## config.mk

```make
export PLATFORM = asap7
export DESIGN_NAME = soc_pm_cfg_sequencer
export DESIGN_NICKNAME = d
export VERILOG_FILES = /design/src/rtl/soc_pm_cfg_sequencer.sv
export SDC_FILE = /design/constraint.sdc
export NUM_CORES = 1
export LEC_CHECK = 0
export ABC_CLOCK_PERIOD_IN_PS = 300
export BUFFER_PORTS_ARGS = -buffer_cell BUFx2_ASAP7_75t_R
export CAP_MARGIN = 20
export CELL_PAD_IN_SITES_DETAIL_PLACEMENT = 0
export CELL_PAD_IN_SITES_GLOBAL_PLACEMENT = 1
export CORE_MARGIN = 1.2
export CORE_UTILIZATION = 30
export CORNER = BC
export DETAILED_ROUTE_END_ITERATION = 10
export PLACE_DENSITY = 0.68
export SETUP_SLACK_MARGIN = 10.0
export SYNTH_ARGS = -nofsm -noshare
export SYNTH_HDL_FRONTEND = slang
export SYNTH_SLANG_ARGS = --single-unit
```

## constraint.sdc

```tcl
# times in ps, capacitances in fF
create_clock -name clk -period 300 [get_ports clk]
set_input_delay 60 -clock clk [delete_from_list [all_inputs] [get_ports clk]]
set_output_delay 60 -clock clk [all_outputs]
set_load 5 [all_outputs]
```

## src/rtl/soc_pm_cfg_sequencer.sv

```systemverilog
// Pixel-matrix digital-config loader: shifts a 32-bit snapshot out MSB-first on a
// divided serial clock, strobes the chain latch, then updates the applied outputs.
module soc_pm_cfg_sequencer #(
  parameter int CLK_DIV = 2
) (
  input  logic        clk,
  input  logic        rst,
  input  logic        cfg_we,
  input  logic [31:0] cfg_wdata,
  output logic [31:0] cfg_rdata,
  input  logic        start,
  output logic        busy,
  output logic        done,
  output logic        sh_clk,
  output logic        sh_data,
  output logic        sh_load,
  output logic [25:0] res,
  output logic [2:0]  num_bit_sel,
  output logic        lc_mode,
  output logic        limit_enable,
  output logic        sample_mode
);

  // state    | meaning
  // IDLE     | waiting for start
  // SHIFT_LO | sh_clk low, sh_data presents current bit
  // SHIFT_HI | sh_clk high, matrix samples sh_data
  // LATCH    | sh_load strobe for CLK_DIV cycles
  // DONE     | one-cycle completion pulse, applied outputs just updated
  typedef enum logic [2:0] {IDLE, SHIFT_LO, SHIFT_HI, LATCH, DONE} state_t;

  localparam logic [7:0] PH_MAX = 8'(CLK_DIV - 1);

  state_t      state, state_nxt;
  logic [31:0] shadow, shift_reg, applied, out_word;
  logic [7:0]  phase;
  logic [4:0]  bit_cnt;
  logic        phase_end;

  assign phase_end = (phase == PH_MAX);

  always_comb begin
    state_nxt = state;
    case (state)
      IDLE:     if (start) state_nxt = SHIFT_LO;
      SHIFT_LO: if (phase_end) state_nxt = SHIFT_HI;
      SHIFT_HI: if (phase_end) state_nxt = (bit_cnt == 5'd31) ? LATCH : SHIFT_LO;
      LATCH:    if (phase_end) state_nxt = DONE;
      DONE:     state_nxt = IDLE;
      default:  state_nxt = IDLE;
    endcase
  end

  always_comb begin
    busy    = 1'b0;
    done    = 1'b0;
    sh_clk  = 1'b0;
    sh_data = 1'b0;
    sh_load = 1'b0;
    case (state)
      SHIFT_LO: begin
        busy    = 1'b1;
        sh_data = shift_reg[31];
      end
      SHIFT_HI: begin
        busy    = 1'b1;
        sh_clk  = 1'b1;
        sh_data = shift_reg[31];
      end
      LATCH: begin
        busy    = 1'b1;
        sh_load = 1'b1;
      end
      DONE:    done = 1'b1;
      default: ;
    endcase
  end

  always_ff @(posedge clk or posedge rst) begin
    if (rst) begin
      state     <= IDLE;
      shadow    <= '0;
      shift_reg <= '0;
      applied   <= '0;
      out_word  <= '0;
      phase     <= '0;
      bit_cnt   <= '0;
    end else begin
      state <= state_nxt;
      if (cfg_we) shadow <= cfg_wdata;
      phase <= (state_nxt != state || state == IDLE) ? 8'd0 : phase + 8'd1;
      case (state)
        IDLE: if (start) begin
          // same-cycle write goes straight to the chain as well as the shadow
          shift_reg <= cfg_we ? cfg_wdata : shadow;
          applied   <= cfg_we ? cfg_wdata : shadow;
          bit_cnt   <= '0;
        end
        SHIFT_HI: if (phase_end) begin
          shift_reg <= {shift_reg[30:0], 1'b0};
          if (bit_cnt != 5'd31) bit_cnt <= bit_cnt + 5'd1;
        end
        LATCH: if (phase_end) out_word <= applied;
        default: ;
      endcase
    end
  end

  assign cfg_rdata    = shadow;
  assign res          = out_word[25:0];
  assign num_bit_sel  = out_word[28:26];
  assign lc_mode      = out_word[29];
  assign limit_enable = out_word[30];
  assign sample_mode  = out_word[31];

endmodule

```

==> results.yml, run 1 <==
outcome:
  status: "finished clean"
cts:
  numCtsBuffers: 17
  insertion_delay_ps: 66
  htreeDepth: 4
  clkTransAtPathRegs_ps: 12
  cts_root_buffer: "BUFx4"
  cts_tree: "done"
  ctsHoldBuffers: 0
  clock_sinks: 144
  ctsLongestPathBuffers: 2
floorplan:
  chipHeight_um: 20.4
  ioPinCount: 105
  fp.dieW_um: 20.4
  num_rows: 65
  initial_core_util_pct: 30.8
  core-area_sq_um: 314
  dieArea_sq_um: 414
timing:
  whs_ps: 10.9
  slew_violations: 0
  setup_viol: 0
  hold_viol: 0
  period_share_pct: 92.5
  final.min_clock_period_ps: 277
  setup_ws_ps: 22.5
  relSlewSlack_pct: 27.9
  clock_skew_ps: 7.96
  tns_ps: 0
  max_freq_mhz: 3600
  worstMarginPinSlew_ps: 231
  rsz0062_at_grt: "no"
cells_and_area:
  drive_gt1_share_pct: 33.7
  final_nets: 914
  finalNonFillerCells: 1021
  syn2layout_area_growth_pct: 22.0
  n_antenna_cell: 0
placement:
  gp_congestion: 0.530
  dp_slack_ps: 63.1
  dp.cells: 987
  numPortBuffers: 104
  dp_hpwl_um: 1420
routing:
  vias_per_cell: 6.14
  num_vias: 6272
  drtAntennaViolNets: 0
  first_iter_violations: 179
  route.m3.wl_um: 957
  routedWlPerCell_um: 1.97
  dr.pass1.iters: 3
  routedLengthm2_um: 827
  drc: 0
  top_layer: "M5"
  dr_wl_m4_um: 113
  routed_wl_um: 2010
setup_path:
  end_kind: "output pin"
  reg2reg_to: "applied[24]"
  cpPeakStageDelay_ps: 53
  cp_max_fo: 20
  cp_cell_sequence: "INVx1 > OR3x4 > INVx8 > BUFx3"
  crit_slowest_cell: "DFFASRHQNx1"
  critical_path_buf_inv_count: 3
  cp-start-kind: "flip-flop"
  worst-r2r-setup-slack_ps: 39
  worstPathRequired_ps: 240
  r2r_cells: 5
  timing.rr.start: "state[1]"
  critPathArrivalTime_ps: 217
  critPathKind: "flip-flop to output pin"
  critPathTopFamily: "flip-flops"
yosys:
  netlist_area_sq_um: 96.7
  syn_inst: 635
  yosys_warnings: 1
  avgSynthCellArea_sq_um: 0.152
  yosys.area.top_type: "DFFASRHQNx1"
  yosys_register_bits: 144
  async_reset_ff_share_pct: 100
  ys_top_cells_by_area: "DFFASRHQNx1, NAND2x1, OA21x2"
  synth_common_cells: "DFFASRHQNx1, INVx1, NAND2x1, OA21x2"
  post-synth-top-count-cell: "DFFASRHQNx1"
  synth.distinct_cells: 28
  seq_area_frac_synth_pct: 56.5
  netlist.area_leader.share_pct: 56.5
  synth_flop_cell: "DFFASRHQNx1"
power_and_ir_drop:
  finalPower_mw: 1.42
  leakagePower_nw: 60.4
  peakVddDrop_mv: 3.87
  pwr_density_cell_nw_per_um2: 12000
global_route:
  grt-ovfl-total: 0
  grt_usage_pct: 5.90
  grt_pass1_wl_um: 3020
  grt_max_degree: 68
  first_global_vias: 5510
worst_hold_path:
  worstHoldPathCells: 2
  min_from: "cfg_wdata[24]"
  hp-class: "primary input to flip-flop"
  min_to: "cfg_rdata[24]"
job:
  cap_violations: 0
==> placed cells by master (no fill, tap or decap), drive strengths merged <==
cell type  synthesis  final
OR2                5      5
AND3              13     13
OR4                3      3
OR5                1      1
INV              105    114
OA211             31     31
AND2               6      6
AOI21              2      2
AO22               1      1
CKINVDC            0      3
NAND2            101    101
XOR2               3      3
AO21              66     66
OR3                7      7
AND4               2      2
NOR2              34     34
AND5               1      1
OAI21              5      5
OA21              68     68
BUF               36    137
TIEHI              1    144
DFFASRHQN        144    144
==> routing by layer <==
metal	global-route usage, %	up-vias
M2	13.8	3540
M7	0	-
M3	11.1	276
M4	1.65	99
M6	0	0
M1	-	2357
M5	2.55	0
==> worst reg2reg max path, stage by stage, from the launching register on <==
cell and delay, ps:
DFFASRHQNx1 57, NAND2x1 20, OR3x2 29, BUFx6f 18
NAND2x1 104, OA21x2 20
==> per-stage QoR <==
| stage | instance area [sq um] | utilization, % |
|---|---|---|
| 2_1_floorplan | 103 | - |
| 3_3_place_gp | 112 | 35.7 |
| 3_5_place_dp | 112 | 35.7 |
| 4_1_cts | 118 | 37.6 |
| 5_1_grt | 118 | 37.6 |
| 6_report | 118 | 37.6 |
==> final cells by class <==
cell class / count / area, sq um
Inverter: 105 / 4.75
Tie cell: 144 / 6.30
Fill cell: 1595 / 196
Clock inverter: 11 / 1.76
Tap cell: 130 / 3.79
Timing Repair inverter: 1 / 0.0875
Sequential cell: 144 / 54.6
Multi-Input combinational cell: 349 / 33.8
Clock buffer: 21 / 4.13
Timing Repair Buffer: 116 / 8.82
==> where the power goes <==
part | internal (mW) | switching [mW] | total, mW
sequential | 0.515 | 0.0194 | 0.534
clock | 0.410 | 0.321 | 0.732
combinational | 0.0529 | 0.100 | 0.153
total | 0.978 | 0.441 | 1.42
==> worst max path at each step <==
stage	start	to	slack [ps]	cells past startpoint
final	state[0]	sh_clk	23	4
after global routing	state[0]	sh_clk	14	4
after CTS	state[0]	sh_clk	12	4
after detailed placement	state[2]	shift_reg[31]	63	6
after global placement	state[2]	shift_reg[1]	66	6
after floorplan	state[0]	sh_clk	99	4
==> logic make-up after synthesis <==
| group | share of synthesized area (%) |
|---|---|
| buffers and inverters | 8.58 |
| XOR/XNOR | 0.498 |
| other | 0.0452 |
| AND/OR/NAND/NOR | 16.1 |
| flip-flops | 56.5 |
| AO/OA/AOI/OAI | 18.4 |
==> what timing repair did <==
| item | in CTS | in global routing |
|---|---|---|
| setup endpoints to repair | 1 | 1 |
| gates resized for setup | 0 | 3 |
| gates cloned | 0 | 1 |
| setup buffers | 1 | 0 |
Power figures use the tool's default switching activity.
==> inputs of run 2 (changes only) <==
--- a/config.mk
+++ b/config.mk
@@ -14,6 +14,7 @@
 export CORE_UTILIZATION = 30
 export CORNER = BC
 export DETAILED_ROUTE_END_ITERATION = 10
+export MAX_ROUTING_LAYER = M5
 export PLACE_DENSITY = 0.68
 export SETUP_SLACK_MARGIN = 10.0
 export SYNTH_ARGS = -nofsm -noshare
==> constraint.sdc (replaced) <==
# times in ps, capacitances in fF
create_clock -name clk -period 300 [get_ports clk]
set_input_delay 30 -clock clk [delete_from_list [all_inputs] [get_ports clk]]
set_output_delay 30 -clock clk [all_outputs]
set_load 5 [all_outputs]
==> results.yml, run 2 (synthesized netlist as in run 1, its figures left out) <==
outcome:
  status: "finished clean"
setup_path:
  r2r_cells: 7
  critPathKind: "flip-flop to output pin"
  worst-r2r-setup-slack_ps: 49
  critPathLaunch: "state[2]"
  cp_cell_sequence: "INVx3 > OR3x4 > INVx6 > BUFx2"
  cpPeakStageDelay_ps: 62
  worstPathRequired_ps: 270
  cp_max_fo: 38
  timing.rr.start: "state[2]"
  cp-start-kind: "flip-flop"
  reg2reg_to: "shift_reg[30]"
  critPathArrivalTime_ps: 229
  crit_slowest_cell: "DFFASRHQNx1"
  end_kind: "output pin"
cts:
  numCtsBuffers: 17
  clkTransAtPathRegs_ps: 13
  clock_sinks: 144
  post_cts_resized: 0
  cts_root_buffer: "BUFx4"
  htreeDepth: 4
  cts_tree: "done"
  insertion_delay_ps: 66
  ctsLongestPathBuffers: 2
power_and_ir_drop:
  sequentialPowerShare_pct: 37.7
  pwr_density_cell_nw_per_um2: 11600
  switching_share_pct: 30.6
  leakagePower_nw: 62.8
  p_switching_mw: 0.433
  p_int_mw: 0.983
  peakVddDrop_mv: 3.56
  p_clk_share_pct: 50.1
  combPwrFrac_pct: 12.3
cells_and_area:
  n_antenna_cell: 0
  final_nets: 977
  syn2layout_area_growth_pct: 26.0
  final_cell_mix: "BUFx2, DFFASRHQNx1, TIEHIx1"
  drive_gt1_share_pct: 38.1
  final_common_cell: "BUFx2"
  fillers: 1592
  finalNonFillerCells: 1084
global_route:
  grt_pass1_wl_um: 3140
  grt-ovfl-total: 0
  grt_usage_pct: 7.88
  grt_max_degree: 68
  first_global_vias: 5907
floorplan:
  num_rows: 65
  chipHeight_um: 20.4
  dieArea_sq_um: 414
  ioPinCount: 105
  fp.dieW_um: 20.4
  core-area_sq_um: 314
  initial_core_util_pct: 30.8
routing:
  routedLengthm2_um: 846
  dr_wl_m4_um: 90
  top_layer: "M5"
  drtAntennaViolNets: 0
  route.m3.wl_um: 963
  num_vias: 6543
  drc: 0
  vias_per_cell: 6.04
  first_iter_violations: 190
  routedWlPerCell_um: 1.85
  routed_wl_um: 2010
  dr.pass1.iters: 4
timing:
  worstMarginPinSlew_ps: 183
  rsz0062_at_grt: "no"
  max_freq_mhz: 3860
  setup_ws_ps: 40.7
  hold_viol: 0
  tns_ps: 0
  setup_viol: 0
  relSlewSlack_pct: 42.9
  clock_skew_ps: 7.19
  slew_violations: 0
  final.min_clock_period_ps: 259
  period_share_pct: 86.4
job:
  cap_violations: 0
placement:
  dp_hpwl_um: 1380
  gp_congestion: 0.553
  dp_slack_ps: 62.9
  dp.cells: 985
  numPortBuffers: 104
worst_hold_path:
  hp-class: "primary input to asynchronous set/reset pin"
[run 2: cell count changes in the layout (fill, tap and decap cells not counted), sizes merged]
| cell | delta |
|---|---|
| INV | +2 |
| CKINVDC | -3 |
| BUF | +64 |
[run 2: worst max path at each step]
stage	to	slack, ps
2_1_floorplan	shift_reg[19]	99
3_3_place_gp	shift_reg[1]	65
3_5_place_dp	shift_reg[28]	63
4_1_cts	sh_clk	40
5_1_grt	sh_clk	30
6_report	sh_clk	41
[run 2: area by class of cell]
type | instances | area [sq um] | share of cell area (%)
Tie cell | 144 | 6.30 | 5.17
Sequential cell | 144 | 54.6 | 44.8
Tap cell | 130 | 3.79 | 3.11
Multi-Input combinational cell | 349 | 33.8 | 27.7
Clock inverter | 11 | 0.948 | 0.778
Timing Repair Buffer | 180 | 13.6 | 11.2
Clock buffer | 21 | 4.08 | 3.35
Inverter | 105 | 4.72 | 3.88
[run 2: critical path: cells and delay by family, from the launching register on]
| kind | cells | cell delay (ps) |
|---|---|---|
| AND/OR/NAND/NOR | 1 | 39 |
| flip-flops | 1 | 62 |
| buffers and inverters | 3 | 54 |
[run 2: metal layers]
metal,global-route usage (%),vias to the layer above
M2,14.2,3703
M7,-,-
M5,2.29,0
M3,11.7,258
M1,-,2483
M4,1.52,99
M6,-,0
[run 2: repair_timing]
item	in CTS	in global routing
setup buffers	0	0
hold endpoints to repair	84	5
setup endpoints to repair	0	0
hold buffers	63	4
[run 2: power groups by stage]
stage                     sequential, mW  combinational [mW]  clock, mW
final                              0.534               0.174      0.709
after CTS                          0.534               0.173      0.717
after global placement             0.545               0.155          0
after detailed placement           0.545               0.155          0
after global routing               0.535               0.183      0.742
after floorplan                    0.545               0.110          0
[run 2: per-stage QoR]
step / total power [mW] / hold WS (ps) / util [%] / cell area (sq um)
3_3_place_gp: 0.700 / 48.0 / 35.7 / 112
3_5_place_dp: 0.700 / 48.8 / 35.7 / 112
2_1_floorplan: 0.655 / 34.8 / - / 103
6_report: 1.42 / 4.07 / 38.8 / 122
5_1_grt: 1.46 / 2.83 / 38.8 / 122
4_1_cts: 1.42 / 0.226 / 38.7 / 122
==> inputs of run 3 (changes only) <==
--- a/config.mk
+++ b/config.mk
@@ -5,7 +5,7 @@
 export SDC_FILE = /design/constraint.sdc
 export NUM_CORES = 1
 export LEC_CHECK = 0
-export ABC_CLOCK_PERIOD_IN_PS = 300
+export ABC_CLOCK_PERIOD_IN_PS = 330
 export BUFFER_PORTS_ARGS = -buffer_cell BUFx2_ASAP7_75t_R
 export CAP_MARGIN = 20
 export CELL_PAD_IN_SITES_DETAIL_PLACEMENT = 0
@@ -14,8 +14,9 @@
 export CORE_UTILIZATION = 30
 export CORNER = BC
 export DETAILED_ROUTE_END_ITERATION = 10
+export HOLD_SLACK_MARGIN = 2.0
 export MAX_ROUTING_LAYER = M5
-export PLACE_DENSITY = 0.68
+export PLACE_DENSITY = 0.66
 export SETUP_SLACK_MARGIN = 10.0
 export SYNTH_ARGS = -nofsm -noshare
 export SYNTH_HDL_FRONTEND = slang
==> constraint.sdc (replaced) <==
# times in ps, capacitances in fF
create_clock -name clk -period 330 [get_ports clk]
set_input_delay 33 -clock clk [delete_from_list [all_inputs] [get_ports clk]]
set_output_delay 33 -clock clk [all_outputs]
set_load 5 [all_outputs]
==> results.yml, run 3 (synthesized netlist as in run 1, its figures left out) <==
outcome:
  status: "finished clean"
timing:
  tns_ps: 0
  clock_skew_ps: 5.46
  relSlewSlack_pct: 47.5
  slew_violations: 0
  hold_viol: 0
  rsz0062_at_grt: "no"
  worstMarginPinSlew_ps: 168
  max_freq_mhz: 3690
  whs_ps: 4.32
  final.min_clock_period_ps: 271
  setup_viol: 0
  period_share_pct: 82.2
routing:
  vias_per_cell: 5.87
  num_vias: 6340
  drtAntennaViolNets: 0
  drc: 0
  routed_wl_um: 2000
  routedWlPerCell_um: 1.86
  first_iter_violations: 126
  dr.pass1.iters: 3
setup_path:
  critPathKind: "flip-flop to output pin"
  end_kind: "output pin"
  critPathTopFamily: "flip-flops"
  cp_cell_sequence: "INVx3 > OR3x4 > INVx6 > BUFx2"
  worstPathRequired_ps: 297
  cpPeakStageDelay_ps: 63
  critical_path_buf_inv_count: 3
  crit_slowest_cell: "DFFASRHQNx1"
  cp_max_fo: 64
  cp-start-kind: "flip-flop"
  critPathArrivalTime_ps: 238
global_route:
  grt_pass1_wl_um: 3140
  grt-ovfl-total: 0
  first_global_vias: 5822
  grt_usage_pct: 7.85
  grt_max_degree: 66
cells_and_area:
  final_cell_mix: "BUFx2, DFFASRHQNx1, TIEHIx1"
  final-seq-area_sq_um: 54.6
  final_nets: 973
  n_antenna_cell: 0
  fin_util_pct: 38.8
  finalNonFillerCells: 1080
  drive_gt1_share_pct: 37.8
  final_common_cell: "BUFx2"
  multi_input_area_sq_um: 33.8
  syn2layout_area_growth_pct: 25.9
  fillers: 1572
power_and_ir_drop:
  p_int_mw: 0.924
  leakagePower_nw: 62.6
  sequentialPowerShare_pct: 37.0
  combPwrFrac_pct: 11.9
  switching_share_pct: 29.7
  p_switching_mw: 0.391
  pwr_density_cell_nw_per_um2: 10800
  peakVddDrop_mv: 3.28
  p_clk_share_pct: 51.2
floorplan:
  chipHeight_um: 20.4
  core-area_sq_um: 314
  num_rows: 65
  ioPinCount: 105
  dieArea_sq_um: 414
  initial_core_util_pct: 30.8
  fp.dieW_um: 20.4
cts:
  clkTransAtPathRegs_ps: 13
  cts_setup_buffers: 0
  htreeDepth: 4
  cts_tree: "done"
  post_cts_resized: 0
  ctsHoldBuffers: 61
  cts_root_buffer: "BUFx4"
  ctsLongestPathBuffers: 2
  clock_sinks: 144
  insertion_delay_ps: 64
  numCtsBuffers: 17
placement:
  gp_congestion: 0.547
  numPortBuffers: 104
  dp.cells: 985
  dp_hpwl_um: 1390
job:
  cap_violations: 0
worst_hold_path:
  hp-class: "primary input to flip-flop"
## run 3: cell types whose count changed in the layout (fill, tap and decap cells not counted), moves of 2 or more
cell,change
BUFx2,-4
BUFx3,+4
BUFx6f,-4
INVx3,-2
## run 3: layer usage
layer	vias to the layer above	routed length, um	track usage [%]
M6	0	0	-
M4	98	96	1.47
M2	3529	856	14.3
M7	-	0	-
M5	0	107	2.34
M1	2475	-	-
M3	238	943	11.5
## run 3: power by group through the flow
stage	sequential, mW	clock, mW	combinational, mW
6_report	0.486	0.672	0.156
5_1_grt	0.487	0.705	0.165
4_1_cts	0.486	0.683	0.157
3_5_place_dp	0.496	0	0.140
3_3_place_gp	0.495	0	0.141
2_1_floorplan	0.497	0	0.100
## run 3: layout make-up
class | count | share of cell area (%)
Tie cell | 144 | 5.17
Sequential cell | 144 | 44.8
Inverter | 105 | 3.88
Tap cell | 130 | 3.11
Timing Repair Buffer | 176 | 10.7
Multi-Input combinational cell | 349 | 27.7
Clock inverter | 9 | 0.850
Clock buffer | 23 | 3.69
## run 3: worst paths after layout
kind,start,end,slack [ps],cells past startpoint
max,state[2],sh_clk,59,4
min,cfg_wdata[1],cfg_rdata[1],4,3
max reg2reg,state[2],shift_reg[14],82,6
min reg2reg,applied[15],out_word[15],47,2
max in group asynchronous,rst,cfg_rdata[29],222,4
min in group asynchronous,rst,out_word[22],7,3
## run 3: per-stage QoR
stage / setup WS [ps] / instance area (sq um) / power, mW
detailed placement: 79.3 / 112 / 0.636
global placement: 80.5 / 112 / 0.636
floorplan: 27.8 / 103 / 0.598
global route: 47.8 / 122 / 1.36
finish: 58.9 / 122 / 1.31
CTS: 54.5 / 122 / 1.33
## run 3: worst register-to-register path: stages (launching register included)
cell and delay (ps):
DFFASRHQNx1 63, INVx3 13, OR3x4 22, INVx6 16
AO21x2 58, OA211x2 51, AO21x2 18
